## src/rtl/cga_mic_stack_ctl.sv

```systemverilog
// cga_mic_stack_ctl
// Sequencer for the 4-deep microprogram return stack built from 16 bit-slices.
// Each accepted PUSH / POP / REPLACE runs for two cycles. In SETUP the slice
// selects are driven. In SHIFT the stack clock is enabled. This keeps the
// selects stable before the shift edge.
//
// Ports:
//   MCLK       system clock, rising edge
//   RST        synchronous active-high reset
//   CMD_VALID  command request
//   CMD        00 NOP, 01 PUSH, 10 POP, 11 REPLACE top
//   CMD_READY  controller idle; accept on CMD_VALID & CMD_READY
//   DONE       one-cycle pulse in the SHIFT cycle of a non-NOP command
//   CLRFLG     clears OVF / UNF (a coincident set wins)
//   S3, S3N    shift-up select and its complement
//   S4S3N      top entry from STIN
//   S4NS3N     top entry recirculates STOUT
//   LOAD       parallel load (1) / serial shift from SI (0)
//   SCLKEN     one-cycle enable for the stack clock
//   DEPTH      occupancy 0..DEPTH_MAX
//   EMPTY      DEPTH == 0
//   FULL       DEPTH == DEPTH_MAX
//   OVF        sticky: push attempted while FULL
//   UNF        sticky: pop attempted while EMPTY
module cga_mic_stack_ctl #(
    parameter int DEPTH_MAX = 4,
    parameter int CNTW      = 3
) (
    input  logic            MCLK,
    input  logic            RST,
    input  logic            CMD_VALID,
    input  logic [1:0]      CMD,
    output logic            CMD_READY,
    output logic            DONE,
    input  logic            CLRFLG,
    output logic            S3,
    output logic            S3N,
    output logic            S4S3N,
    output logic            S4NS3N,
    output logic            LOAD,
    output logic            SCLKEN,
    output logic [CNTW-1:0] DEPTH,
    output logic            EMPTY,
    output logic            FULL,
    output logic            OVF,
    output logic            UNF
);

    typedef enum logic [1:0] {
        ST_IDLE,
        ST_SETUP,
        ST_SHIFT
    } state_t;

    typedef enum logic [1:0] {
        OP_NOP  = 2'b00,
        OP_PUSH = 2'b01,
        OP_POP  = 2'b10,
        OP_REPL = 2'b11
    } op_t;

    localparam logic [CNTW-1:0] DMAX = CNTW'(DEPTH_MAX);

    // Select bundle order: {S3, S3N, S4S3N, S4NS3N, LOAD}
    localparam logic [4:0] SEL_HOLD = 5'b01011;
    localparam logic [4:0] SEL_PUSH = 5'b01100;
    localparam logic [4:0] SEL_POP  = 5'b10001;
    localparam logic [4:0] SEL_REPL = 5'b01101;

    state_t          state;
    op_t             op_q;
    logic [CNTW-1:0] depth_nxt;
    logic            ovf_set;
    logic            unf_set;

    // Occupancy and flag effects of the command now in SHIFT. They are
    // committed at the edge that closes SHIFT.
    always_comb begin
        depth_nxt = DEPTH;
        ovf_set   = 1'b0;
        unf_set   = 1'b0;
        if (state == ST_SHIFT) begin
            case (op_q)
                OP_PUSH: begin
                    if (FULL) ovf_set = 1'b1;
                    else      depth_nxt = DEPTH + 1'b1;
                end
                OP_POP: begin
                    if (EMPTY) unf_set = 1'b1;
                    else       depth_nxt = DEPTH - 1'b1;
                end
                OP_REPL: begin
                    if (EMPTY) depth_nxt = CNTW'(1);
                end
                default: ;
            endcase
        end
    end

    always_ff @(posedge MCLK) begin
        if (RST) begin
            state     <= ST_IDLE;
            op_q      <= OP_NOP;
            {S3, S3N, S4S3N, S4NS3N, LOAD} <= SEL_HOLD;
            SCLKEN    <= 1'b0;
            DONE      <= 1'b0;
            CMD_READY <= 1'b1;
            DEPTH     <= '0;
            EMPTY     <= 1'b1;
            FULL      <= 1'b0;
            OVF       <= 1'b0;
            UNF       <= 1'b0;
        end else begin
            case (state)
                ST_IDLE: begin
                    if (CMD_VALID && (CMD != OP_NOP)) begin
                        state     <= ST_SETUP;
                        op_q      <= op_t'(CMD);
                        CMD_READY <= 1'b0;
                        case (CMD)
                            OP_PUSH: {S3, S3N, S4S3N, S4NS3N, LOAD} <= SEL_PUSH;
                            OP_POP:  {S3, S3N, S4S3N, S4NS3N, LOAD} <= SEL_POP;
                            default: {S3, S3N, S4S3N, S4NS3N, LOAD} <= SEL_REPL;
                        endcase
                    end
                end
                ST_SETUP: begin
                    state  <= ST_SHIFT;
                    DONE   <= 1'b1;
                    // A pop on an empty stack still sequences, but the
                    // slices must not shift.
                    SCLKEN <= !((op_q == OP_POP) && EMPTY);
                end
                ST_SHIFT: begin
                    state     <= ST_IDLE;
                    DONE      <= 1'b0;
                    SCLKEN    <= 1'b0;
                    CMD_READY <= 1'b1;
                    {S3, S3N, S4S3N, S4NS3N, LOAD} <= SEL_HOLD;
                end
                default: begin
                    state     <= ST_IDLE;
                    DONE      <= 1'b0;
                    SCLKEN    <= 1'b0;
                    CMD_READY <= 1'b1;
                    {S3, S3N, S4S3N, S4NS3N, LOAD} <= SEL_HOLD;
                end
            endcase

            DEPTH <= depth_nxt;
            EMPTY <= (depth_nxt == '0);
            FULL  <= (depth_nxt == DMAX);
            // Set has priority over a coincident clear.
            OVF   <= ovf_set | (OVF & ~CLRFLG);
            UNF   <= unf_set | (UNF & ~CLRFLG);
        end
    end

endmodule

```

## config.mk

```make
export PLATFORM = asap7
export DESIGN_NAME = cga_mic_stack_ctl
export DESIGN_NICKNAME = d
export VERILOG_FILES = /design/src/rtl/cga_mic_stack_ctl.sv
export SDC_FILE = /design/constraint.sdc
export NUM_CORES = 1
export LEC_CHECK = 0
export BUFFER_PORTS_ARGS = -buffer_cell BUFx2_ASAP7_75t_R
export CORE_MARGIN = 1.2
export CORE_UTILIZATION = 54
export CORNER = WC
export DETAILED_ROUTE_END_ITERATION = 6
export MAX_ROUTING_LAYER = M5
export PLACE_DENSITY = 0.79
export REMOVE_ABC_BUFFERS = 1
export SETUP_SLACK_MARGIN = 10.0
export SYNTH_ARGS = -nofsm -noshare
export SYNTH_HDL_FRONTEND = slang
export SYNTH_SLANG_ARGS = --single-unit
```

## constraint.sdc

```tcl
# times in ps, capacitances in fF
create_clock -name MCLK -period 480 [get_ports MCLK]
set_input_delay 48 -clock MCLK [delete_from_list [all_inputs] [get_ports MCLK]]
set_output_delay 48 -clock MCLK [all_outputs]
set_load 2 [all_outputs]
```

**Word-level counts from Yosys, hierarchy flattened**

Cells that the tools add are included.

- Add/subtract/negate cells: 2
- Bitwise logic cells: 6
- Reduce and logical (&&, ||, !) cells: 8
- Equal/unequal tests: 9
- Multiplexer cells: 27

Operators with widths:

| operator | number |
|---|---|
| $pmux W1 S2 | 7 |
| $mux W1 | 13 |
| $mux W3 | 4 |
| $pmux W3 S3 | 1 |
| $eq A2 B2 Y1 const B | 4 |
| $eq A2 B1 Y1 const B | 3 |
| $pmux W2 S2 | 1 |
| $reduce_and A2 Y1 | 2 |
| $add A3 B1 Y3 const B | 1 |
| $eq A3 B3 Y1 const B | 1 |
| $logic_not A3 Y1 | 1 |
| $sub A3 B1 Y3 const B | 1 |
| $and A1 B1 Y1 | 2 |
| $logic_and A1 B1 Y1 | 2 |
| $logic_not A2 Y1 | 1 |
| $mux W2 | 1 |
| $ne A2 B2 Y1 const B | 1 |
| $not A1 Y1 | 2 |
| $or A1 B1 Y1 | 2 |
| $reduce_bool A2 Y1 | 1 |
| $logic_not A1 Y1 | 1 |

- Register bits: 18

**Depth between registers and ports, before layout**

Gate-level depths: netlist (run 1).

- Depth in word-level cells: 5
- Mapped depth: 8
- Depth with buffers taken out: 6

**Worst setup path before layout (run 1)**

Ideal clock, no wire load.

- Path type: register to register
- Start point: register op_q[1]
- End point: register FULL
- Cell stages (with the launch flop): 8
- Arrival time: 371.0 ps
- Path slack: 100.9 ps
- Buffers on the path: 1
- Library setup time: 8.2 ps
- Required time: 471.8 ps
- Cell sequence: DFFHQNx1 -> INVx1 -> AND2x2 -> AO22x1 -> OR3x1 -> OA211x2 -> BUFx6f -> AND2x4

- Longest elaborated chain between the ends: 4

RTL lines:

| element | line | RTL |
|---|---|---|
| from (decl) | 71 | `op_t op_q;` |
| from (signal assigned) | 118 | `op_q <= op_t'(CMD);` |
| $eq A2 B2 Y1 or $eq A2 B1 Y1 (tied branches) | 83 | `case (op_q)` |
| $pmux W3 S3 (*) | 83 |  |
| $mux W3 (*) | 82 | `if (state == ST_SHIFT) begin` |
| $eq A3 B3 Y1 (*) | 152 | `FULL <= (depth_nxt == DMAX);` |
| to (signal assigned) | 152 |  |
| to (decl) | 44 | `output logic FULL,` |

Mark *: on every way between the ends. The rest lies on a longest branch, timed or not.
A chain may end at the register's enable or synchronous reset.

**Final worst setup path (run 1)**

- Start point: register op_q[0]
- End point: register EMPTY

- Longest elaborated chain between the ends: 4

RTL lines:

| element | line | RTL |
|---|---|---|
| $eq A2 B2 Y1 or $eq A2 B1 Y1 (tied branches) | 83 |  |
| $pmux W3 S3 (*) | 83 |  |
| $mux W3 (*) | 82 |  |
| $logic_not A3 Y1 (*) | 151 | `EMPTY <= (depth_nxt == '0);` |
| to (signal assigned) | 151 |  |
| to (decl) | 43 | `output logic EMPTY,` |

Marks and branches as above.

==> results.json, run 1 <==
{
  "initial_utilization": 0.5889,
  "postRouteAntennaNets": 0,
  "root_buffer": "BUFx2",
  "dr.pass1.iters": 2,
  "gp_congestion": 0.5340,
  "drv_cap": 0,
  "path_depth": 6,
  "ys_ff_latch": 18,
  "p_clk_frac": 0.280,
  "drtIter0Drc": 46,
  "cpLargestDelayFamily": "simple AND/OR/NAND/NOR gates",
  "core_um2": 22.31,
  "status": "completed",
  "postCtsHoldBufs": 0,
  "seqPwrFrac": 0.571,
  "path_clk_slew_ps": 49,
  "synth_cell_types": 30,
  "switching_share": 0.2576,
  "cts.htree.levels": 1,
  "leakagePower_nw": 193.7,
  "hp-class": "input port to register",
  "min_from": "RST",
  "slew_headroom": 0.6587,
  "clock_path_buffers": 2,
  "arrival_ps": 459,
  "rrSetupSlack_ps": 69,
  "grt_overflow_total": 0,
  "hold-path-endpoint": "op_q[0]$_SDFFE_PP0P_",
  "period_needed_ps": 410.8,
  "synth_top_area_cell": "DFFHQNx1",
  "synth-compound-area-share": 0.2275,
  "layout_worst_path_cycle_share": 0.8558,
  "clock.fmax_mhz": 2434,
  "synth_xor_area_frac": 0.02442,
  "synthCells": 105,
  "syn_area_per_cell_um2": 0.1251,
  "cts_tree": "built",
  "synthSimpleGateAreaFrac": 0.2342,
  "r2r-end": "EMPTY$_SDFF_PP1_",
  "critPathLaunchType": "register",
  "cts_setup_buffers": 0,
  "finClkSkew_ps": 5.853,
  "cpMostUsedCell": "AND2x2",
  "yosysTopAreaCellShare": 0.3996,
  "hold_depth": 2,
  "path_class": "register to register",
  "rows": 17,
  "reg_top3": "DEPTH (3), op_q (2), state (2)",
  "synth_comb_area_leader": "simple AND/OR/NAND/NOR gates",
  "die_h_um": 7.332,
  "via_per_inst": 6.076,
  "cp_slowest_cell": "DFFHQNx1",
  "portBuffers": 20,
  "top_register": "DEPTH",
  "wire_per_inst_um": 1.367,
  "stdcell_area_um2": 15.40,
  "hold_violations": 0,
  "cts_resized": 0,
  "numClockSinks": 18,
  "grt_pass1_vias": 910,
  "combinationalPowerShare": 0.149,
  "cp.required_ps": 528,
  "grt_pass1_wl_um": 375,
  "drv_slew": 0,
  "finalSetupViolations": 0,
  "cp_max_fo": 9,
  "final_cell_mix": "BUFx2, DFFHQNx1, INVx1",
  "syn_area_um2": 13.14,
  "placedInstanceArea_um2": 15.06,
  "largest_reg_flops": 3,
  "clk_latency_ps": 67,
  "p_int_mw": 0.04923,
  "r2r_cells": 6,
  "path_cells": "AND2x2, OR3x1, AO221x1, AOI22x1, AND2x2, AO21x2",
  "r2r_start": "op_q[0]$_SDFFE_PP0P_",
  "power_density_mw_per_mm2": 4324,
  "die-area_um2": 53.76,
  "io_pins": 21,
  "grt_usage": 0.07117,
  "die_x_um": 7.332,
  "grt_start_max_net_pins": 11,
  "yosysWarnings": 1,
  "routed-via-count": 960,
  "worst_pin_slew_ps": 109.2,
  "fillers": 127,
  "tns_ps": 0,
  "final_nets": 131,
  "mostFrequentLayoutCell": "BUFx2",
  "synth.area.top_cells": "DFFHQNx1, INVx1, NOR2x1, AND2x2, AND3x1",
  "slowest_delay_ps": 127,
  "cp.buffers_inverters": 0,
  "grt_setup_unrepaired": "false",
  "endpoint_kind": "register",
  "area_delta_synth_final_pct": 17.20,
  "drive_above_1_share": 0.3871,
  "diodes": 0,
  "max-vdd-ir-drop_mv": 1.661,
  "numCtsBuffers": 3,
  "routed_wl_um": 216,
  "dpl.hpwl_um": 170.1,
  "cp-startpoint": "op_q[0]$_SDFFE_PP0P_",
  "hold_ws_ps": 9.872,
  "yosysSeqAreaShare": 0.3996,
  "p_switching_mw": 0.01715,
  "drc_errors": 0,
  "synth_fa_ha_area_frac": 0
}
power groups by stage:
| stage | clock (mW) | sequential, mW | combinational, mW |
|---|---|---|---|
| after global routing | 0.0199 | 0.0381 | 0.0105 |
| after global placement | 0 | 0.0394 | 0.00985 |
| after floorplan | 0 | 0.0394 | 0.00693 |
| final | 0.0186 | 0.0380 | 0.00993 |
| after detailed placement | 0 | 0.0395 | 0.00989 |
| after CTS | 0.0188 | 0.0380 | 0.00993 |
worst register-to-register path, stage delays in order (launching register included):
cell	delay [ps]
DFFHQNx1	127
AND2x2	58
OR3x1	54
AO221x1	54
AOI22x1	28
AND2x2	39
AO21x2	31
kinds of logic (layout without fill, tap and decap cells):
kind of cell              after synthesis  in the layout
buffers and inverters                  25             44
and+or+nand+nor                        34             34
DFF                                    18             18
AOI/OAI and AO/OA                      26             26
xor gates and xnor gates                2              2
worst max-delay path by stage:
stage               slack, ps          endpoint
floorplan                  96  EMPTY$_SDFF_PP1_
global placement           86  EMPTY$_SDFF_PP1_
detailed placement         80  EMPTY$_SDFF_PP1_
CTS                        72  EMPTY$_SDFF_PP1_
global route               60  EMPTY$_SDFF_PP1_
finish                     69  EMPTY$_SDFF_PP1_
layer usage:
layer | wire length [um] | share of wire | global-route usage
M2 | 83 | 0.38 | 0.1174
M3 | 100 | 0.46 | 0.1056
M4 | 22 | 0.10 | 0.02172
M5 | 10 | 0.046 | 0.02230
M6 | 0 | 0 | -
M7 | 0 | 0 | -
area by class of cell:
cell class / instances / area (um2) / share of cell area
inverter: 19 / 0.9040 / 0.05871
clock buffer: 4 / 0.3353 / 0.02178
sequential: 18 / 5.249 / 0.3409
tap: 34 / 0.9914 / 0.06439
timing repair buffer: 21 / 1.531 / 0.09943
multi-input combinational: 62 / 6.386 / 0.4148
through the flow:
stage	cells	util	setup slack, ps	power (mW)
2_1_floorplan	99	-	95.56	0.04636
3_3_place_gp	154	0.6752	85.83	0.04928
3_5_place_dp	154	0.6752	79.69	0.04936
4_1_cts	158	0.6902	71.51	0.06673
5_1_grt	158	0.6902	59.54	0.06855
6_report	158	0.6902	69.21	0.06658
cells in the mapped netlist, drive strengths merged:
master,instances
XOR2,1
OR4,1
BUF,6
AO22,3
OA21,4
AOI21,2
XNOR2,1
AOI22,1
NAND2,5
OA211,3
AO32,3
OAI21,3
DFFHQN,18
INV,19
AO21,5
AO221,1
OAI22,1
NOR2,7
OR3,6
AND4,1
OR2,1
AND2,7
AND3,6
Note: power is estimated with default switching activity, not from simulation.
==> run 2: changes to the inputs <==
BUFFER_PORTS_ARGS = default   (was -buffer_cell BUFx2_ASAP7_75t_R)
CORE_UTILIZATION = 60   (was 54)
DONT_BUFFER_PORTS = 1   (was default)
PLACE_DENSITY = 0.77   (was 0.79)
==> run 2 against run 1 <==
Register-to-register slack hardly changed. Setup slack better by 0.45 ps. Clock power hardly changed.
==> results.json, run 2 (synthesis results as in run 1) <==
{
  "use_m2": 0.1253,
  "status": "completed",
  "drtIter0Drc": 62,
  "path_depth": 6,
  "die_h_um": 7.079,
  "clk_latency_ps": 67,
  "power.total_mw": 0.06531,
  "fillers": 104,
  "cp_max_fo": 9,
  "final_cell_mix": "DFFHQNx1, INVx1, NOR2x1, BUFx2",
  "grt_pass1_vias": 795,
  "path_class": "register to register",
  "clock_path_buffers": 2,
  "core_um2": 19.83,
  "cts_tree": "built",
  "gp_congestion": 0.5259,
  "slowest_delay_ps": 129,
  "numCtsBuffers": 3,
  "top_register": "DEPTH",
  "reg_top3": "DEPTH (3), op_q (2), state (2)",
  "drive_above_1_share": 0.2897,
  "dr.pass1.iters": 2,
  "wire_per_inst_um": 1.597,
  "fin_ws_ps": 69.65,
  "area_delta_synth_final_pct": 7.322,
  "slew_headroom": 0.6062,
  "path_cells": "AND2x2, OR3x1, AO221x1, AOI22x1, AND2x2, AO21x2",
  "diodes": 0,
  "cp.buffers_inverters": 0,
  "grt_use_m3": 0.09829,
  "cpLargestDelayFamily": "simple AND/OR/NAND/NOR gates",
  "routed-via-count": 886,
  "final_cells": 139,
  "numClockSinks": 18,
  "grt_pass1_wl_um": 359,
  "critPathLaunchType": "register",
  "endpoint_kind": "register",
  "root_buffer": "BUFx2",
  "period_needed_ps": 410.3,
  "via_per_inst": 6.374,
  "grt_start_max_net_pins": 11,
  "arrival_ps": 464,
  "hp-class": "input port to register",
  "layout_worst_path_cycle_share": 0.8549,
  "cp_slowest_cell": "DFFHQNx1",
  "hold_violations": 0,
  "initial_utilization": 0.6625,
  "placed_cells": 131,
  "use_m4": 0.01917,
  "io_pins": 21,
  "grt_setup_unrepaired": "false",
  "drc_errors": 0,
  "finalSetupViolations": 0,
  "die_x_um": 7.079,
  "power_density_mw_per_mm2": 4632,
  "hold_ws_ps": 4.143,
  "grt_usage": 0.07175,
  "cpMostUsedCell": "AND2x2",
  "clock.fmax_mhz": 2437,
  "die-area_um2": 50.11,
  "worst_pin_slew_ps": 126.0,
  "largest_reg_flops": 3,
  "cp.required_ps": 534,
  "mostFrequentLayoutCell": "DFFHQNx1",
  "cts_setup_buffers": 0,
  "pre_cts_slack_ps": 76.51,
  "drv_cap": 0,
  "rows": 16,
  "grt_busiest_layer": "M2",
  "path_clk_slew_ps": 51,
  "routed_wl_um": 222,
  "hold_depth": 2,
  "finClkSkew_ps": 6.415,
  "r2r_cells": 6,
  "dpl.hpwl_um": 161.6,
  "leakagePower_nw": 165.2,
  "grt_overflow_total": 0,
  "drv_slew": 0,
  "cts.htree.levels": 1,
  "tns_ps": 0,
  "portBuffers": 0,
  "postRouteAntennaNets": 0,
  "final_nets": 114,
  "max-vdd-ir-drop_mv": 1.599
}
==> run 2: cell count changes in the layout (fill, tap and decap cells not counted) <==
cell / delta
BUFx2: -17
==> run 2: cell type report <==
class / instances / area [um2] / share of cell area
clock buffers: 4 / 0.3353 / 0.02378
inverters: 19 / 0.9040 / 0.06412
multi-input cells: 62 / 6.386 / 0.4529
flip-flops and latches: 18 / 5.249 / 0.3723
well taps: 32 / 0.9331 / 0.06618
repair buffers: 4 / 0.2916 / 0.02068
==> run 2: per-stage QoR <==
stage                     utilization  area (um2)
after detailed placement       0.6794       13.47
after CTS                      0.7037       13.95
after global routing           0.7110       14.10
final                          0.7110       14.10
after floorplan                     -       12.54
after global placement         0.6794       13.47
==> run 2: worst paths after layout <==
kind,end,slack [ps],start
hold reg to reg,S4NS3N$_SDFFE_PP1P_,76,S4NS3N$_SDFFE_PP1P_
setup reg to reg,EMPTY$_SDFF_PP1_,70,op_q[0]$_SDFFE_PP0P_
hold / removal,state[0]$_SDFFE_PP0P_,4,RST
setup / recovery,EMPTY$_SDFF_PP1_,70,op_q[0]$_SDFFE_PP0P_
==> run 2: layer usage <==
layer / routed length [um] / part of all wire
M6: 0 / 0
M3: 98 / 0.44
M4: 22 / 0.099
M7: 0 / 0
M2: 86 / 0.39
M5: 15 / 0.068
==> run 2: power by group <==
group | internal (mW) | leakage, nW | switching (mW)
logic | 0.00376 | 110 | 0.00442
registers | 0.0365 | 50.0 | 0.00162
clock network | 0.00798 | 4.71 | 0.0108
total | 0.0483 | 165 | 0.0169
==> run 2: repair_timing <==
item                                   CTS  global route
endpoints found under the hold margin    7             1
hold buffers                             2             2
resized for setup                        0             0
==> run 3: changes to the inputs <==
MAX_ROUTING_LAYER = default   (was M5)
==> run 3 against run 2 <==
Sequential cell count unchanged. Global-route usage down 1.8 points. Sequential power about the same. Critical endpoint unchanged. Largest power group unchanged. Highest routed layer unchanged.
==> results.json, run 3 (synthesis results as in run 1) <==
{
  "status": "completed",
  "period_needed_ps": 403.2,
  "diodes": 0,
  "hp-class": "input port to register",
  "cp_slowest_cell": "DFFHQNx1",
  "core_um2": 19.83,
  "seqPwrFrac": 0.587,
  "routed-via-count": 878,
  "fillers": 108,
  "slowest_delay_ps": 125,
  "finalSetupViolations": 0,
  "initial_utilization": 0.6625,
  "numClockSinks": 18,
  "drtIter0Drc": 64,
  "final_cell_mix": "DFFHQNx1, INVx1, NOR2x1",
  "root_buffer": "BUFx2",
  "worst_pin_slew_ps": 120.6,
  "slew_headroom": 0.6232,
  "largest_reg_flops": 3,
  "rows": 16,
  "clock_path_buffers": 2,
  "critPathLaunchType": "register",
  "wire_per_inst_um": 1.543,
  "clk_latency_ps": 67,
  "postRouteAntennaNets": 0,
  "via_per_inst": 6.362,
  "max-vdd-ir-drop_mv": 1.620,
  "gp_congestion": 0.4724,
  "die-area_um2": 50.11,
  "cts_resized": 0,
  "path_clk_slew_ps": 50,
  "cts.htree.levels": 1,
  "dr.pass1.iters": 3,
  "grt_pass1_vias": 805,
  "p_clk_frac": 0.288,
  "combinationalPowerShare": 0.125,
  "top_register": "DEPTH",
  "die_x_um": 7.079,
  "placedInstanceArea_um2": 13.47,
  "layout_worst_path_cycle_share": 0.8401,
  "p_int_mw": 0.04815,
  "numCtsBuffers": 3,
  "area_delta_synth_final_pct": 6.767,
  "drv_cap": 0,
  "finClkSkew_ps": 5.931,
  "power_density_mw_per_mm2": 4637,
  "stdcell_area_um2": 14.03,
  "cts_tree": "built",
  "dpl.hpwl_um": 159.2,
  "reg_top3": "DEPTH (3), op_q (2), state (2)",
  "grt_overflow_total": 0,
  "grt_start_max_net_pins": 11,
  "routed_wl_um": 213,
  "io_pins": 21,
  "drc_errors": 0,
  "grt_setup_unrepaired": "false",
  "mostFrequentLayoutCell": "DFFHQNx1",
  "path_cells": "AND2x2, OR3x1, AO221x1, AOI22x1, AND2x2, AO21x2",
  "grt_usage": 0.05420,
  "final_nets": 113,
  "clock.fmax_mhz": 2480,
  "portBuffers": 0,
  "drv_slew": 0,
  "power.total_mw": 0.06504,
  "path_class": "register to register",
  "drive_above_1_share": 0.2830,
  "cp.required_ps": 533,
  "pre_cts_slack_ps": 79.66,
  "grt_pass1_wl_um": 351,
  "hold_violations": 0,
  "die_h_um": 7.079,
  "cp_max_fo": 9,
  "arrival_ps": 457,
  "tns_ps": 0,
  "switching_share": 0.2572,
  "cpMostUsedCell": "AND2x2",
  "leakagePower_nw": 164.0,
  "fin_ws_ps": 76.75,
  "endpoint_kind": "register",
  "p_switching_mw": 0.01673,
  "final_util": 0.7074
}
[run 3: changes by cell type in the layout (fill, tap and decap cells not counted), sizes merged]
| cell | before | now |
|---|---|---|
| BUF | 8 | 7 |
[run 3: worst max-delay path, delay by kind of cell, from the launching register on]
kind | cells | cell delay, ps
compound gates | 3 | 116
flops | 1 | 125
simple gates | 3 | 149
[run 3: through the flow]
stage	std cells	hold slack, ps
2_1_floorplan	99	39.32
3_3_place_gp	131	40.43
3_5_place_dp	131	40.58
4_1_cts	137	1.134
5_1_grt	138	1.762
6_report	138	5.641
[run 3: area by class of cell]
type	count	area [um2]	area share
multi-input cells	62	6.386	0.4553
repair buffers	3	0.2187	0.01559
inverters	19	0.9040	0.06445
clock buffers	4	0.3353	0.02391
well taps	32	0.9331	0.06653
flip-flops and latches	18	5.249	0.3742
[run 3: power by group through the flow]
stage	logic (mW)	clock network, mW	registers [mW]
4_1_cts	0.00807	0.0189	0.0382
2_1_floorplan	0.00693	0	0.0394
3_3_place_gp	0.00750	0	0.0396
5_1_grt	0.00865	0.0199	0.0383
3_5_place_dp	0.00750	0	0.0396
6_report	0.00816	0.0187	0.0382
[run 3: layer usage]
layer  GRT usage  wire [um]
M5       0.02906         15
M4       0.02083         20
M3       0.09702         94
M2        0.1199         83
M7             0          0
M6             0          0
[run 3: path summary, 6_finish.rpt]
kind | start | endpoint | slack (ps) | depth (start not counted)
setup / recovery | op_q[0]$_SDFFE_PP0P_ | EMPTY$_SDFF_PP1_ | 77 | 6
hold reg to reg | S4NS3N$_SDFFE_PP1P_ | S4NS3N$_SDFFE_PP1P_ | 76 | 1
setup reg to reg | op_q[0]$_SDFFE_PP0P_ | EMPTY$_SDFF_PP1_ | 77 | 6
hold / removal | CMD[0] | S4NS3N$_SDFFE_PP1P_ | 6 | 2
[run 3: what timing repair did]
action                                 in CTS  in global routing
setup buffers                               0                  0
hold buffers                                2                  1
setup endpoints to repair                   0                  0
endpoints found under the hold margin       7                  1
